===== src/rtl/gtx_sync_pkg.sv =====
// Shared definitions for the GTX word-sync controller: state encodings,
// statistics width and a constant-friendly clog2.
package gtx_sync_pkg;

  typedef enum logic [1:0] {
    LOS   = 2'd0,
    ACQ   = 2'd1,
    SYNC  = 2'd2,
    CHECK = 2'd3
  } sync_state_e;

  localparam int STAT_W = 16;

  function automatic int clog2(input int v);
    int r;
    r = 0;
    for (int i = 0; i < 31; i++) begin
      if ((32'd1 << i) < v) r = i + 1;
    end
    return r;
  endfunction

endpackage


===== src/rtl/gtx_sat_cnt.sv =====
// Saturating up-counter with synchronous clear; sticks at all-ones.
module gtx_sat_cnt #(
  parameter int W = 16
) (
  input  logic         clk,
  input  logic         clr,
  input  logic         inc,
  output logic [W-1:0] cnt
);

  logic [W-1:0] cnt_q, cnt_d;

  always_comb begin
    cnt_d = cnt_q;
    if (inc && (cnt_q != {W{1'b1}})) cnt_d = cnt_q + 1'b1;
  end

  always_ff @(posedge clk) begin
    if (clr) cnt_q <= '0;
    else     cnt_q <= cnt_d;
  end

  assign cnt = cnt_q;

endmodule


===== src/rtl/gtx_comma_sync_ctrl.sv =====
// Receive word-sync FSM (LOS/ACQ/SYNC/CHECK) driven by aligner commas and
// decode errors. Optional link statistics under GTX_SYNC_STATS_EN.
module gtx_comma_sync_ctrl
  import gtx_sync_pkg::*;
#(
  parameter int COMMA_LOCK_CNT = 3,
  parameter int ERR_LIMIT      = 4,
  parameter int GOOD_RUN       = 16,
  parameter int COMMA_TIMEOUT  = 1024
) (
  input  logic              clk,
  input  logic              rst,
  input  logic              comma,
  input  logic              realign,
  input  logic              dec_err,
  output logic              synced,
  output logic [1:0]        state,
  output logic              align_en,
  output logic              realign_err,
  output logic [STAT_W-1:0] stat_realign,
  output logic [STAT_W-1:0] stat_loss
);

  localparam int CC_W  = clog2(COMMA_LOCK_CNT) + 1;
  localparam int EC_W  = clog2(ERR_LIMIT) + 1;
  localparam int GC_W  = clog2(GOOD_RUN) + 1;
  localparam int TMR_W = clog2(COMMA_TIMEOUT) + 1;

  localparam logic [CC_W-1:0]  CC_LOCK = CC_W'(COMMA_LOCK_CNT);
  localparam logic [EC_W-1:0]  EC_LIM  = EC_W'(ERR_LIMIT);
  localparam logic [GC_W-1:0]  GC_RUN  = GC_W'(GOOD_RUN);
  localparam logic [TMR_W-1:0] TMR_MAX = TMR_W'(COMMA_TIMEOUT - 1);

  sync_state_e      state_q, state_d;
  logic [CC_W-1:0]  comma_cnt_q, comma_cnt_d, comma_inc;
  logic [EC_W-1:0]  err_cnt_q, err_cnt_d, err_inc, err_dec;
  logic [GC_W-1:0]  good_cnt_q, good_cnt_d, good_inc;
  logic [TMR_W-1:0] timer_q, timer_d;
  logic             realign_err_q, realign_err_d;
  logic             err_in, expire;

  always_comb begin
    state_d       = state_q;
    comma_cnt_d   = comma_cnt_q;
    err_cnt_d     = err_cnt_q;
    good_cnt_d    = good_cnt_q;
    err_in        = dec_err | realign;
    comma_inc     = comma_cnt_q + 1'b1;
    err_inc       = err_cnt_q + 1'b1;
    err_dec       = err_cnt_q - 1'b1;
    good_inc      = good_cnt_q + 1'b1;
    realign_err_d = realign & state_q[1];
    // Timer parks at its limit so it never wraps while idling in LOS.
    timer_d = comma ? '0 : ((timer_q == TMR_MAX) ? timer_q : timer_q + 1'b1);
    expire  = !comma && (timer_q == TMR_MAX) && (state_q != LOS);

    case (state_q)
      LOS: begin
        if (comma && !dec_err) begin
          if (COMMA_LOCK_CNT == 1) state_d = SYNC;
          else begin
            state_d     = ACQ;
            comma_cnt_d = CC_W'(1);
          end
        end
      end
      ACQ: begin
        if (err_in) state_d = LOS;
        else if (comma) begin
          comma_cnt_d = comma_inc;
          if (comma_inc == CC_LOCK) state_d = SYNC;
        end
      end
      SYNC: begin
        if (err_in) begin
          state_d    = CHECK;
          err_cnt_d  = EC_W'(1);
          good_cnt_d = '0;
        end
      end
      CHECK: begin
        if (err_in) begin
          err_cnt_d  = err_inc;
          good_cnt_d = '0;
          if (err_inc == EC_LIM) state_d = LOS;
        end else if (good_inc == GC_RUN) begin
          good_cnt_d = '0;
          err_cnt_d  = err_dec;
          if (err_dec == '0) state_d = SYNC;
        end else begin
          good_cnt_d = good_inc;
        end
      end
      default: state_d = LOS;
    endcase

    if (expire) state_d = LOS;
    if (state_d == LOS) begin
      comma_cnt_d = '0;
      err_cnt_d   = '0;
      good_cnt_d  = '0;
    end
  end

  always_ff @(posedge clk) begin
    if (rst) begin
      state_q       <= LOS;
      comma_cnt_q   <= '0;
      err_cnt_q     <= '0;
      good_cnt_q    <= '0;
      timer_q       <= '0;
      realign_err_q <= 1'b0;
    end else begin
      state_q       <= state_d;
      comma_cnt_q   <= comma_cnt_d;
      err_cnt_q     <= err_cnt_d;
      good_cnt_q    <= good_cnt_d;
      timer_q       <= timer_d;
      realign_err_q <= realign_err_d;
    end
  end

  assign state       = state_q;
  assign synced      = state_q[1];
  assign align_en    = ~state_q[1];
  assign realign_err = realign_err_q;

`ifdef GTX_SYNC_STATS_EN
  logic loss;
  assign loss = state_q[1] && (state_d == LOS);

  gtx_sat_cnt #(.W(STAT_W)) u_stat_realign (
    .clk (clk),
    .clr (rst),
    .inc (realign_err_d),
    .cnt (stat_realign)
  );

  gtx_sat_cnt #(.W(STAT_W)) u_stat_loss (
    .clk (clk),
    .clr (rst),
    .inc (loss),
    .cnt (stat_loss)
  );
`else
  assign stat_realign = '0;
  assign stat_loss    = '0;
`endif

endmodule


===== config.mk =====
export PLATFORM = ihp-sg13g2
export DESIGN_NAME = gtx_comma_sync_ctrl
export DESIGN_NICKNAME = d
export VERILOG_FILES = /design/src/rtl/gtx_sync_pkg.sv /design/src/rtl/gtx_sat_cnt.sv /design/src/rtl/gtx_comma_sync_ctrl.sv
export SDC_FILE = /design/constraint.sdc
export NUM_CORES = 1
export LEC_CHECK = 0
export ABC_AREA = 1
export BUFFER_PORTS_ARGS = -buffer_cell sg13g2_buf_2
export CAP_MARGIN = 20
export CORE_UTILIZATION = 54
export CTS_CLUSTER_DIAMETER = 60
export DETAILED_ROUTE_END_ITERATION = 10
export PLACE_DENSITY = 0.81
export SYNTH_ARGS = -nofsm -noshare
export SYNTH_HDL_FRONTEND = slang
export SYNTH_SLANG_ARGS = --single-unit

===== constraint.sdc =====
create_clock -name clk -period 2.5 [get_ports clk]
set_input_delay 0.25 -clock clk [delete_from_list [all_inputs] [get_ports clk]]
set_output_delay 0.25 -clock clk [all_outputs]
set_load 0.1 [all_outputs]

Yosys cells after proc, flatten, opt, wreduce, memory -nomap -nowiden:

Index checks and enable logic that the tools add are counted.

* multiplexer cells: 23
* equality and inequality tests: 12
* reductions and logical operators: 16
* bitwise gates (word level): 3
* add/sub/neg operators: 5

Operators by type and width (count)
* two-way mux 2 bit: 10
* two-way mux 3 bit: 6
* two-way mux 5 bit: 3
* case mux 3 bit (2 select lines): 2
* adder 11 x 1 -> 11 bit, second input constant: 1
* == test 11 x 10 -> 1 bit, second input constant: 1
* case mux 5 bit (2 select lines): 1
* != test 2 bit, second input constant: 4
* case mux 2 bit (4 select lines): 1
* adder 3 x 1 -> 3 bit, second input constant: 2
* nonzero test 2 bit: 3
* adder 5 x 1 -> 5 bit, second input constant: 1
* == test 5 bit, second input constant: 1
* == test 2 bit, second input constant: 2
* zero test 2 bit: 2
* AND reduction 4 bit: 1
* OR reduction 2 bit: 2
* == test 3 x 2 -> 1 bit, second input constant: 1
* == test 3 bit, second input constant: 1
* logical AND 1 bit: 3
* zero test 3 bit: 1
* != test 3 bit, second input constant: 1
* AND reduction 3 bit: 1
* subtractor 3 x 1 -> 3 bit, second input constant: 1
* other kinds (6): 7

* register bits after elaboration: 25
* output and inout bits: 37
* input port bits: 5
* logic and storage cells: 65

Longest topological paths before layout:

Gate-level depths: netlist of the first run.

* depth in word-level cells: 9
* mapped depth: 11

Worst setup path before layout of the first run:

No wires, ideal clock.

* path kind: reg-to-reg
* start point: reg state_q[1] (netlist: state[1])
* end point: reg comma_cnt_q[2]
* required time: 2.382 ns
* arrival time: 1.720 ns
* setup slack: 0.662 ns
* clock period less this slack: 1.838 ns
* path buffers: 1
* cell stages (with the launch flop): 9
* path through: dfrbpq_1 > inv_1 > nand3b_1 > a21oi_1 > nor2_2 > nand2_2 > o21ai_1 > buf_8 > nor2b_2

* longest elaborated chain between the ends: 7
* elaborated cells on any way between the ends: 25

Ends and longest elaborated chain
* start, declared: RTL line gtx_comma_sync_ctrl.sv:34 `sync_state_e state_q, state_d;`
* start signal, assigned: RTL line gtx_comma_sync_ctrl.sv:114 `state_q <= state_d;`
* two-way mux 2 bit, on equally long branches: RTL line gtx_comma_sync_ctrl.sv:89, gtx_comma_sync_ctrl.sv:71
* two-way mux 2 bit, on equally long branches: RTL line gtx_comma_sync_ctrl.sv:86, gtx_comma_sync_ctrl.sv:69
* two-way mux 2 bit, on equally long branches: RTL line gtx_comma_sync_ctrl.sv:82, gtx_comma_sync_ctrl.sv:68
* case mux 2 bit (4 select lines): RTL line gtx_comma_sync_ctrl.sv:57 `case (state_q)`
* two-way mux 2 bit: RTL line gtx_comma_sync_ctrl.sv:97 `if (expire) state_d = LOS;`
* zero test 2 bit: RTL line gtx_comma_sync_ctrl.sv:98 `if (state_d == LOS) begin`
* OR reduction 2 bit (no line)
* end signal, assigned: RTL line gtx_comma_sync_ctrl.sv:115 `comma_cnt_q <= comma_cnt_d;`
* end, declared: RTL line gtx_comma_sync_ctrl.sv:35 `logic [CC_W-1:0] comma_cnt_q, comma_cnt_d, comma_inc;`

Several ways; a longest one is shown, not always the timed one.
A chain may end at the register's enable or synchronous reset.

Worst setup path after layout of the first run:

* start point: reg state_q[1] (netlist: state[1])
* end point: reg err_cnt_q[2]

* longest elaborated chain between the ends: 7
* elaborated cells on any way between the ends: 24

Ends and longest elaborated chain
* two-way mux 2 bit, on equally long branches: RTL line gtx_comma_sync_ctrl.sv:89, gtx_comma_sync_ctrl.sv:71
* two-way mux 2 bit, on equally long branches: RTL line gtx_comma_sync_ctrl.sv:86, gtx_comma_sync_ctrl.sv:69
* two-way mux 2 bit, on equally long branches: RTL line gtx_comma_sync_ctrl.sv:82, gtx_comma_sync_ctrl.sv:68
* case mux 2 bit (4 select lines): RTL line gtx_comma_sync_ctrl.sv:57
* two-way mux 2 bit: RTL line gtx_comma_sync_ctrl.sv:97
* zero test 2 bit: RTL line gtx_comma_sync_ctrl.sv:98
* OR reduction 2 bit (no line)
* end signal, assigned: RTL line gtx_comma_sync_ctrl.sv:116 `err_cnt_q <= err_cnt_d;`
* end, declared: RTL line gtx_comma_sync_ctrl.sv:36 `logic [EC_W-1:0] err_cnt_q, err_cnt_d, err_inc, err_dec;`

Several ways; a longest one is shown, not always the timed one.

==> impl_results.md, run 1 <==
* CP Data Required Time at 2.57 ns
* Synthesized flop and latch total at 25
* IO Count at 42
* Routability Congestion at 0.508
* Gr usage total at 5.70%
* Filler instances at 269
* Sw frac at 24.7%
* Final hold violations at 0
* Max H-tree Level at 2
* Antenna cells at 0
* Floorplan die width at 108 um
* Initial core utilization at 57.9%
* Mapped cell area at 2860 um^2
* WS Path Type: flip-flop to flip-flop
* Post-route DRC at 0
* Critical-path cell list: buf_1 -> inv_1 -> nand3b_1 -> a21oi_1 -> nor2_2 -> nand2_2 -> o21ai_1 -> buf_1 -> nor2b_2
* Relative slew slack at 90.0%
* R2R cell count at 9
* Syn Inst Count at 209
* Seq/Total Area, Yosys at 42.9%
* CP startpoint: state[1]$_SDFF_PP0_
* Post_cts resized at 0
* Share of the synthesized area in the top cell type at 42.9%
* Via count at 1194
* CP max-delay cell: buf_1
* First-pass GRT wire length at 7180 um
* Largest net degree at the start of global routing at 9
* Routed wire length at 4410 um
* Cell Area, Placed at 3100 um^2
* Die ar. at 11600 um^2
* Setup WS post-layout at 0.997 ns
* CP Max Fanout at 8
* Area contributors post-synth: dfrbpq_1, buf_1, inv_1
* Crit path top cell by count: buf_1
* R2R setup slack at 1.0 ns
* DR pass1 iterations at 4
* Unrepaired setup endpoints after global routing: false
* Core ar. at 4930 um^2
* Final Max Tran Viols at 0
* Clk slew on worst S/H paths at 0.05 ns
* Vias in the first global route at 1291
* Most common cell after layout, fill and taps aside: tielo
* Startpoint type of the worst setup path: flip-flop
* Fin crit share at 60.1%
* Hold_buf cts at 0
* Initial DRC Count at 62
* Fin crit period at 1.50 ns
* Max incr delay on CP at 0.29 ns
* Yosys warns at 1
* Clock share of power at 19.9%
* Crit. path cell count at 9
* Most frequent cells in the layout: tielo, inv_1, dfrbpq_1, tiehi, nand2_1
* Worst r2r src: state[1]$_SDFF_PP0_
* Hpwl dp at 3710 um
* Antenna viol nets, final at 0
* Sw power at 0.206 mW
* Worst Path Buf+Inv at 3
* Wire length per cell at 17.6 um
* Syn Area/Cell at 13.7 um^2
* Run status: complete, no violations
* Power Internal at 0.629 mW
* Pins over their fanout limit at 0
* Max VDD drop at 2.21 mV
* Design Area, Final at 3190 um^2
* Total Power at 0.835 mW
* Rows at 18
* CTS sink cnt at 25
* Clock Latency Late Sink at 0.20 ns
* # setup viols final at 0
* Dpl ws at 0.963 ns
* Vias/cell at 4.76
* Area grow syn2layout at 11.7%
* Number of port buffers at 9
* Crit-path leading delay family: buffers and inverters
* Number of setup buffers added after CTS at 0
* Reg2reg end: err_cnt_q[2]$_SDFFE_PP0P_
* TNS Setup at 0 ns
* WL Metal3 at 1850 um
* Worst Tran Pin Value at 0.250 ns
* Clock Tree Buf Depth at 2
* FMAX at 665 MHz
* Hold crit path type: input port to flip-flop
* Initial antenna violation count at 0
* Register area at 1220 um^2
* Clk_skew at 0.00554 ns
* Synth cell types at 27
* CTS root buf: buf_4
* Multi-input logic area at 1190 um^2
* Tap cells at 0
* Die Span Y at 108 um
* Layout Nets at 255
* Area leader, netlist: dfrbpq_1
* Number of CTS-inserted buffers at 5
* Leakage at 117 nW
* Pwr Density at 261 nW/um^2
* Share of cells above drive strength 1 at 17.1%
* Max-Cap Viols at 0
* Sequential share of power at 65.1%
* Metal2 WL at 2490 um
* CTS tree: built
* CP arrival at 1.57 ns
* Overflow after GRT at 0
* WL Metal4 at 79 um
* Critical Path End: err_cnt_q[2]$_SDFFE_PP0P_
* Comb power frac at 14.9%
* Crit. End Element: flip-flop
routing by layer:
layer	share of wire (%)	global-route usage, %
Metal2	56	15.1
Metal3	42	8.50
Metal5	0	0
Metal4	1.8	0
power groups by stage:
stage	Clock [mW]	Combinational, mW	Sequential (mW)
floorplan	0	0.123	0.553
global placement	0	0.121	0.551
detailed placement	0	0.122	0.551
CTS	0.173	0.122	0.543
global route	0.190	0.131	0.543
finish	0.167	0.125	0.544
how the worst min path moves through the flow:
stage | endpoint | cells past startpoint | start | slack (ns)
global placement | timer_q[9]$_SDFFE_PP0N_ | 1 | timer_q[10]$_SDFFE_PP0N_ | 0.27
global route | realign_err$_SDFF_PP0_ | 2 | realign | 0.23
detailed placement | timer_q[9]$_SDFFE_PP0N_ | 1 | timer_q[10]$_SDFFE_PP0N_ | 0.28
finish | realign_err$_SDFF_PP0_ | 2 | realign | 0.24
CTS | realign_err$_SDFF_PP0_ | 2 | realign | 0.23
floorplan | timer_q[9]$_SDFFE_PP0N_ | 1 | timer_q[10]$_SDFFE_PP0N_ | 0.26
state kept, by name (all words and copies together) (netlist names):
signal,flops
comma_cnt_q,3
good_cnt_q,5
err_cnt_q,3
realign_err,1
state,2
timer_q,11
cell usage after synthesis:
| cell | instances |
|---|---|
| inv_1 | 28 |
| o21ai_1 | 12 |
| nand2_1 | 17 |
| xor2_1 | 1 |
| buf_1 | 33 |
| nand4_1 | 1 |
| buf_8 | 1 |
| nand3b_1 | 1 |
| nand2b_2 | 1 |
| a21oi_1 | 15 |
| nor2_2 | 6 |
| tielo | 1 |
| nor3_2 | 3 |
| nand2_2 | 8 |
| inv_4 | 1 |
| dfrbpq_1 | 25 |
| nor3_1 | 5 |
| and2_1 | 3 |
| and3_1 | 1 |
| nand3_1 | 5 |
| nand2b_1 | 1 |
| nor4_1 | 3 |
| tiehi | 1 |
| nor2_1 | 11 |
| nor2b_2 | 10 |
| nor2b_1 | 5 |
| xnor2_1 | 10 |
area by class of cell:
class / instances / share of cell area [%]
sequential: 25 / 38.4
multi-input combinational: 119 / 37.3
tie: 57 / 13.0
inverter: 29 / 5.11
timing repair buffer: 13 / 3.47
clock buffer: 5 / 2.27
clock inverter: 3 / 0.511
kinds of logic after synthesis:
group                  Yosys count  synth area share (%)
XOR/XNOR                        11                  5.59
other                            2                 0.508
AND/OR/NAND/NOR                 81                  27.6
flip-flops                      25                  42.9
buffers and inverters           63                  14.9
AO/OA/AOI/OAI                   27                  8.57
through the flow:
step	hold slack, ns	util [%]	instances
after floorplan	0.259	-	264
after global placement	0.272	63.0	243
after detailed placement	0.279	63.0	243
after CTS	0.231	64.8	251
after global routing	0.233	64.8	251
final	0.238	64.8	251
Power figures use the tool's default switching activity.
==> run 2: changes to the inputs <==
--- a/config.mk
+++ b/config.mk
@@ -8,10 +8,10 @@
 export ABC_AREA = 1
 export BUFFER_PORTS_ARGS = -buffer_cell sg13g2_buf_2
 export CAP_MARGIN = 20
-export CORE_UTILIZATION = 54
+export CORE_UTILIZATION = 49
 export CTS_CLUSTER_DIAMETER = 60
 export DETAILED_ROUTE_END_ITERATION = 10
-export PLACE_DENSITY = 0.81
+export PLACE_DENSITY = 0.77
 export SYNTH_ARGS = -nofsm -noshare
 export SYNTH_HDL_FRONTEND = slang
 export SYNTH_SLANG_ARGS = --single-unit
==> constraint.sdc (replaced) <==
create_clock -name clk -period 1.3 [get_ports clk]
set_input_delay 0.13 -clock clk [delete_from_list [all_inputs] [get_ports clk]]
set_output_delay 0.13 -clock clk [all_outputs]
set_load 0.1 [all_outputs]
==> run 2 against run 1 <==
Net effect:
- register-to-register slack got worse by 0.80 ns
- clock skew increased by 0.0010 ns
- worst setup slack got worse by 0.80 ns
- global-route usage is 0.66 points lower
- clock power increased by 90%
- first-iteration DRC count shrank 48%
- via count down 5.3%
- clock-buffer cell count is the same
- combinational power increased by 92%
- cell count increased by 0.40%
- core utilization shrank 5.7 points
- die area is 6.8% higher
- highest routed layer unchanged
==> impl_results.md, run 2 (synthesis gave the netlist of run 1 again) <==
* WS Path Type: flip-flop to flip-flop (unchanged)
* IO Count at 42 (unchanged)
* Worst Tran Pin Value at 0.218 ns (was 0.250 ns)
* Most frequent cells in the layout: tielo, inv_1, tiehi (was tielo, inv_1, dfrbpq_1, tiehi, nand2_1)
* Run status: complete, no violations (unchanged)
* Post-route DRC at 0 (unchanged)
* FMAX at 903 MHz (was 665 MHz)
* Clock share of power at 19.8% (was 19.9%)
* R2R setup slack at 0.19 ns (was 1.0 ns)
* Largest net degree at the start of global routing at 9 (unchanged)
* Vias/cell at 4.49 (was 4.76)
* R2R cell count at 8 (was 9)
* Number of setup buffers added after CTS at 0 (unchanged)
* Unrepaired setup endpoints after global routing: false (unchanged)
* Number of CTS-inserted buffers at 5 (unchanged)
* Routed wire length at 4170 um (was 4410 um)
* Comb power frac at 15.0% (was 14.9%)
* TNS Setup at 0 ns (unchanged)
* DR top layer: Metal4 (unchanged)
* Antenna viol nets, final at 0 (unchanged)
* # setup viols final at 0 (unchanged)
* CTS root buf: buf_4 (unchanged)
* Leakage at 145 nW (was 117 nW)
* Rows at 19 (was 18)
* WL Metal3 at 2090 um (was 1850 um)
* CP Data Required Time at 1.38 ns (was 2.57 ns)
* Hold_buf cts at 0 (unchanged)
* Die Span Y at 111 um (was 108 um)
* Floorplan die width at 111 um (was 108 um)
* Hpwl dp at 3420 um (was 3710 um)
* Hold crit path type: input port to flip-flop (unchanged)
* Reg2reg end: comma_cnt_q[1]$_SDFFE_PP0P_ (was err_cnt_q[2]$_SDFFE_PP0P_)
* Relative slew slack at 91.3% (was 90.0%)
* Initial core utilization at 52.5% (was 57.9%)
* Final core occ at 59.1% (was 64.8%)
* Startpoint type of the worst setup path: flip-flop (unchanged)
* Number of port buffers at 9 (unchanged)
* Clk slew on worst S/H paths at 0.05 ns (about the same)
* Filler instances at 319 (was 269)
* Worst r2r src: timer_q[0]$_SDFFE_PP0N_ (was state[1]$_SDFF_PP0_)
* Final hold violations at 0 (unchanged)
* HP Start: realign (unchanged)
* Fin crit period at 1.11 ns (was 1.50 ns)
* Clk_skew at 0.00656 ns (was 0.00554 ns)
* Clock Latency Late Sink at 0.20 ns (about the same)
* Via count at 1131 (was 1194)
* Routability Congestion at 0.493 (was 0.508)
* Fin crit share at 85.2% (was 60.1%)
* Sw power at 0.392 mW (was 0.206 mW)
* Max VDD drop at 5.36 mV (was 2.21 mV)
* Post_cts resized at 0 (unchanged)
* Sw frac at 24.5% (was 24.7%)
* Vias in the first global route at 1260 (was 1291)
* Clock Tree Buf Depth at 2 (unchanged)
* Max H-tree Level at 2 (unchanged)
* WL Metal4 at 42 um (was 79 um)
* Hold Crit Endpoint: realign_err$_SDFF_PP0_ (unchanged)
* Hold depth at 2 (unchanged)
* CTS sink cnt at 25 (unchanged)
* CP Max Fanout at 8 (unchanged)
* Most common cell after layout, fill and taps aside: tielo (unchanged)
* Gr usage total at 5.04% (was 5.70%)
* Power Internal at 1.21 mW (was 0.629 mW)
* Area grow syn2layout at 12.6% (was 11.7%)
* Most flop-heavy register: timer_q (unchanged)
* First-pass GRT wire length at 6830 um (was 7180 um)
* CP arrival at 1.19 ns (was 1.57 ns)
* Wire length per cell at 16.6 um (was 17.6 um)
* Max-Cap Viols at 0 (unchanged)
* DR pass1 iterations at 2 (was 4)
* Final Max Tran Viols at 0 (unchanged)
* Initial antenna violation count at 0 (unchanged)
* Layout Nets at 256 (was 255)
* Core ar. at 5450 um^2 (was 4930 um^2)
* Die ar. at 12400 um^2 (was 11600 um^2)
* Initial DRC Count at 32 (was 62)
* Top Registers: timer_q: 11 flops, good_cnt_q: 5 flops (unchanged)
* Sequential share of power at 65.3% (was 65.1%)
* Antenna cells at 0 (unchanged)
* Max reg flops at 11 (unchanged)
* Crit. End Element: flip-flop (unchanged)
* CTS tree: built (unchanged)
* Metal2 WL at 2040 um (was 2490 um)
* Share of cells above drive strength 1 at 18.7% (was 17.1%)
* Tap cells at 0 (unchanged)
* Total Power at 1.60 mW (was 0.835 mW)
* Pwr Density at 499 nW/um^2 (was 261 nW/um^2)
* Pins over their fanout limit at 0 (unchanged)
* Overflow after GRT at 0 (unchanged)
## run 2: cell count changes in the layout (fill, tap and decap cells not counted), sizes merged
cell and delta:
buf +1
## run 2: how the worst max path moves through the flow
stage	startpoint	end	slack, ns	depth (start not counted)
finish	timer_q[0]$_SDFFE_PP0N_	comma_cnt_q[1]$_SDFFE_PP0P_	0.19	8
global route	timer_q[0]$_SDFFE_PP0N_	comma_cnt_q[1]$_SDFFE_PP0P_	0.007	8
CTS	timer_q[0]$_SDFFE_PP0N_	comma_cnt_q[1]$_SDFFE_PP0P_	0.14	8
detailed placement	dec_err	comma_cnt_q[1]$_SDFFE_PP0P_	0.14	12
global placement	dec_err	comma_cnt_q[1]$_SDFFE_PP0P_	0.16	12
floorplan	state[1]$_SDFF_PP0_	comma_cnt_q[2]$_SDFFE_PP0P_	0.02	8
## run 2: area by class of cell
class / instances / area [um^2] / share of cell area, %
clock buffers: 5 / 72.6 / 2.26
clock inverters: 3 / 16.3 / 0.508
inverters: 29 / 169 / 5.25
multi-input cells: 119 / 1190 / 37.1
flip-flops and latches: 25 / 1230 / 38.2
tie cells: 57 / 414 / 12.9
repair buffers: 14 / 125 / 3.89
## run 2: per-layer routing
layer / vias up / track usage [%]
Metal2: 455 / 12.0
Metal5: - / 0
Metal4: 0 / 0
Metal1: 668 / -
Metal3: 8 / 8.59
## run 2: critical path: stages (launching register included)
cell	delay (ns)
dfrbpq_1	0.21
nand2_2	0.09
nor3_2	0.11
nand4_1	0.12
nor3_1	0.11
nor2b_1	0.08
o21ai_1	0.06
buf_4	0.16
nor2b_1	0.04
## run 2: per-stage QoR
stage / worst slack, ns / instances / hold WS, ns / cell area (um^2)
2_1_floorplan: 0.0198 / 264 / 0.229 / 3270
3_3_place_gp: 0.158 / 244 / 0.290 / 3120
3_5_place_dp: 0.137 / 244 / 0.289 / 3120
4_1_cts: 0.143 / 252 / 0.114 / 3210
5_1_grt: 0.00733 / 252 / 0.110 / 3220
6_report: 0.192 / 252 / 0.122 / 3220
## run 2: power by group through the flow
stage	registers, mW	clock network, mW	logic, mW
after floorplan	1.06	0	0.236
after global placement	1.06	0	0.234
after detailed placement	1.06	0	0.234
after CTS	1.05	0.334	0.234
after global routing	1.05	0.357	0.252
final	1.05	0.317	0.240
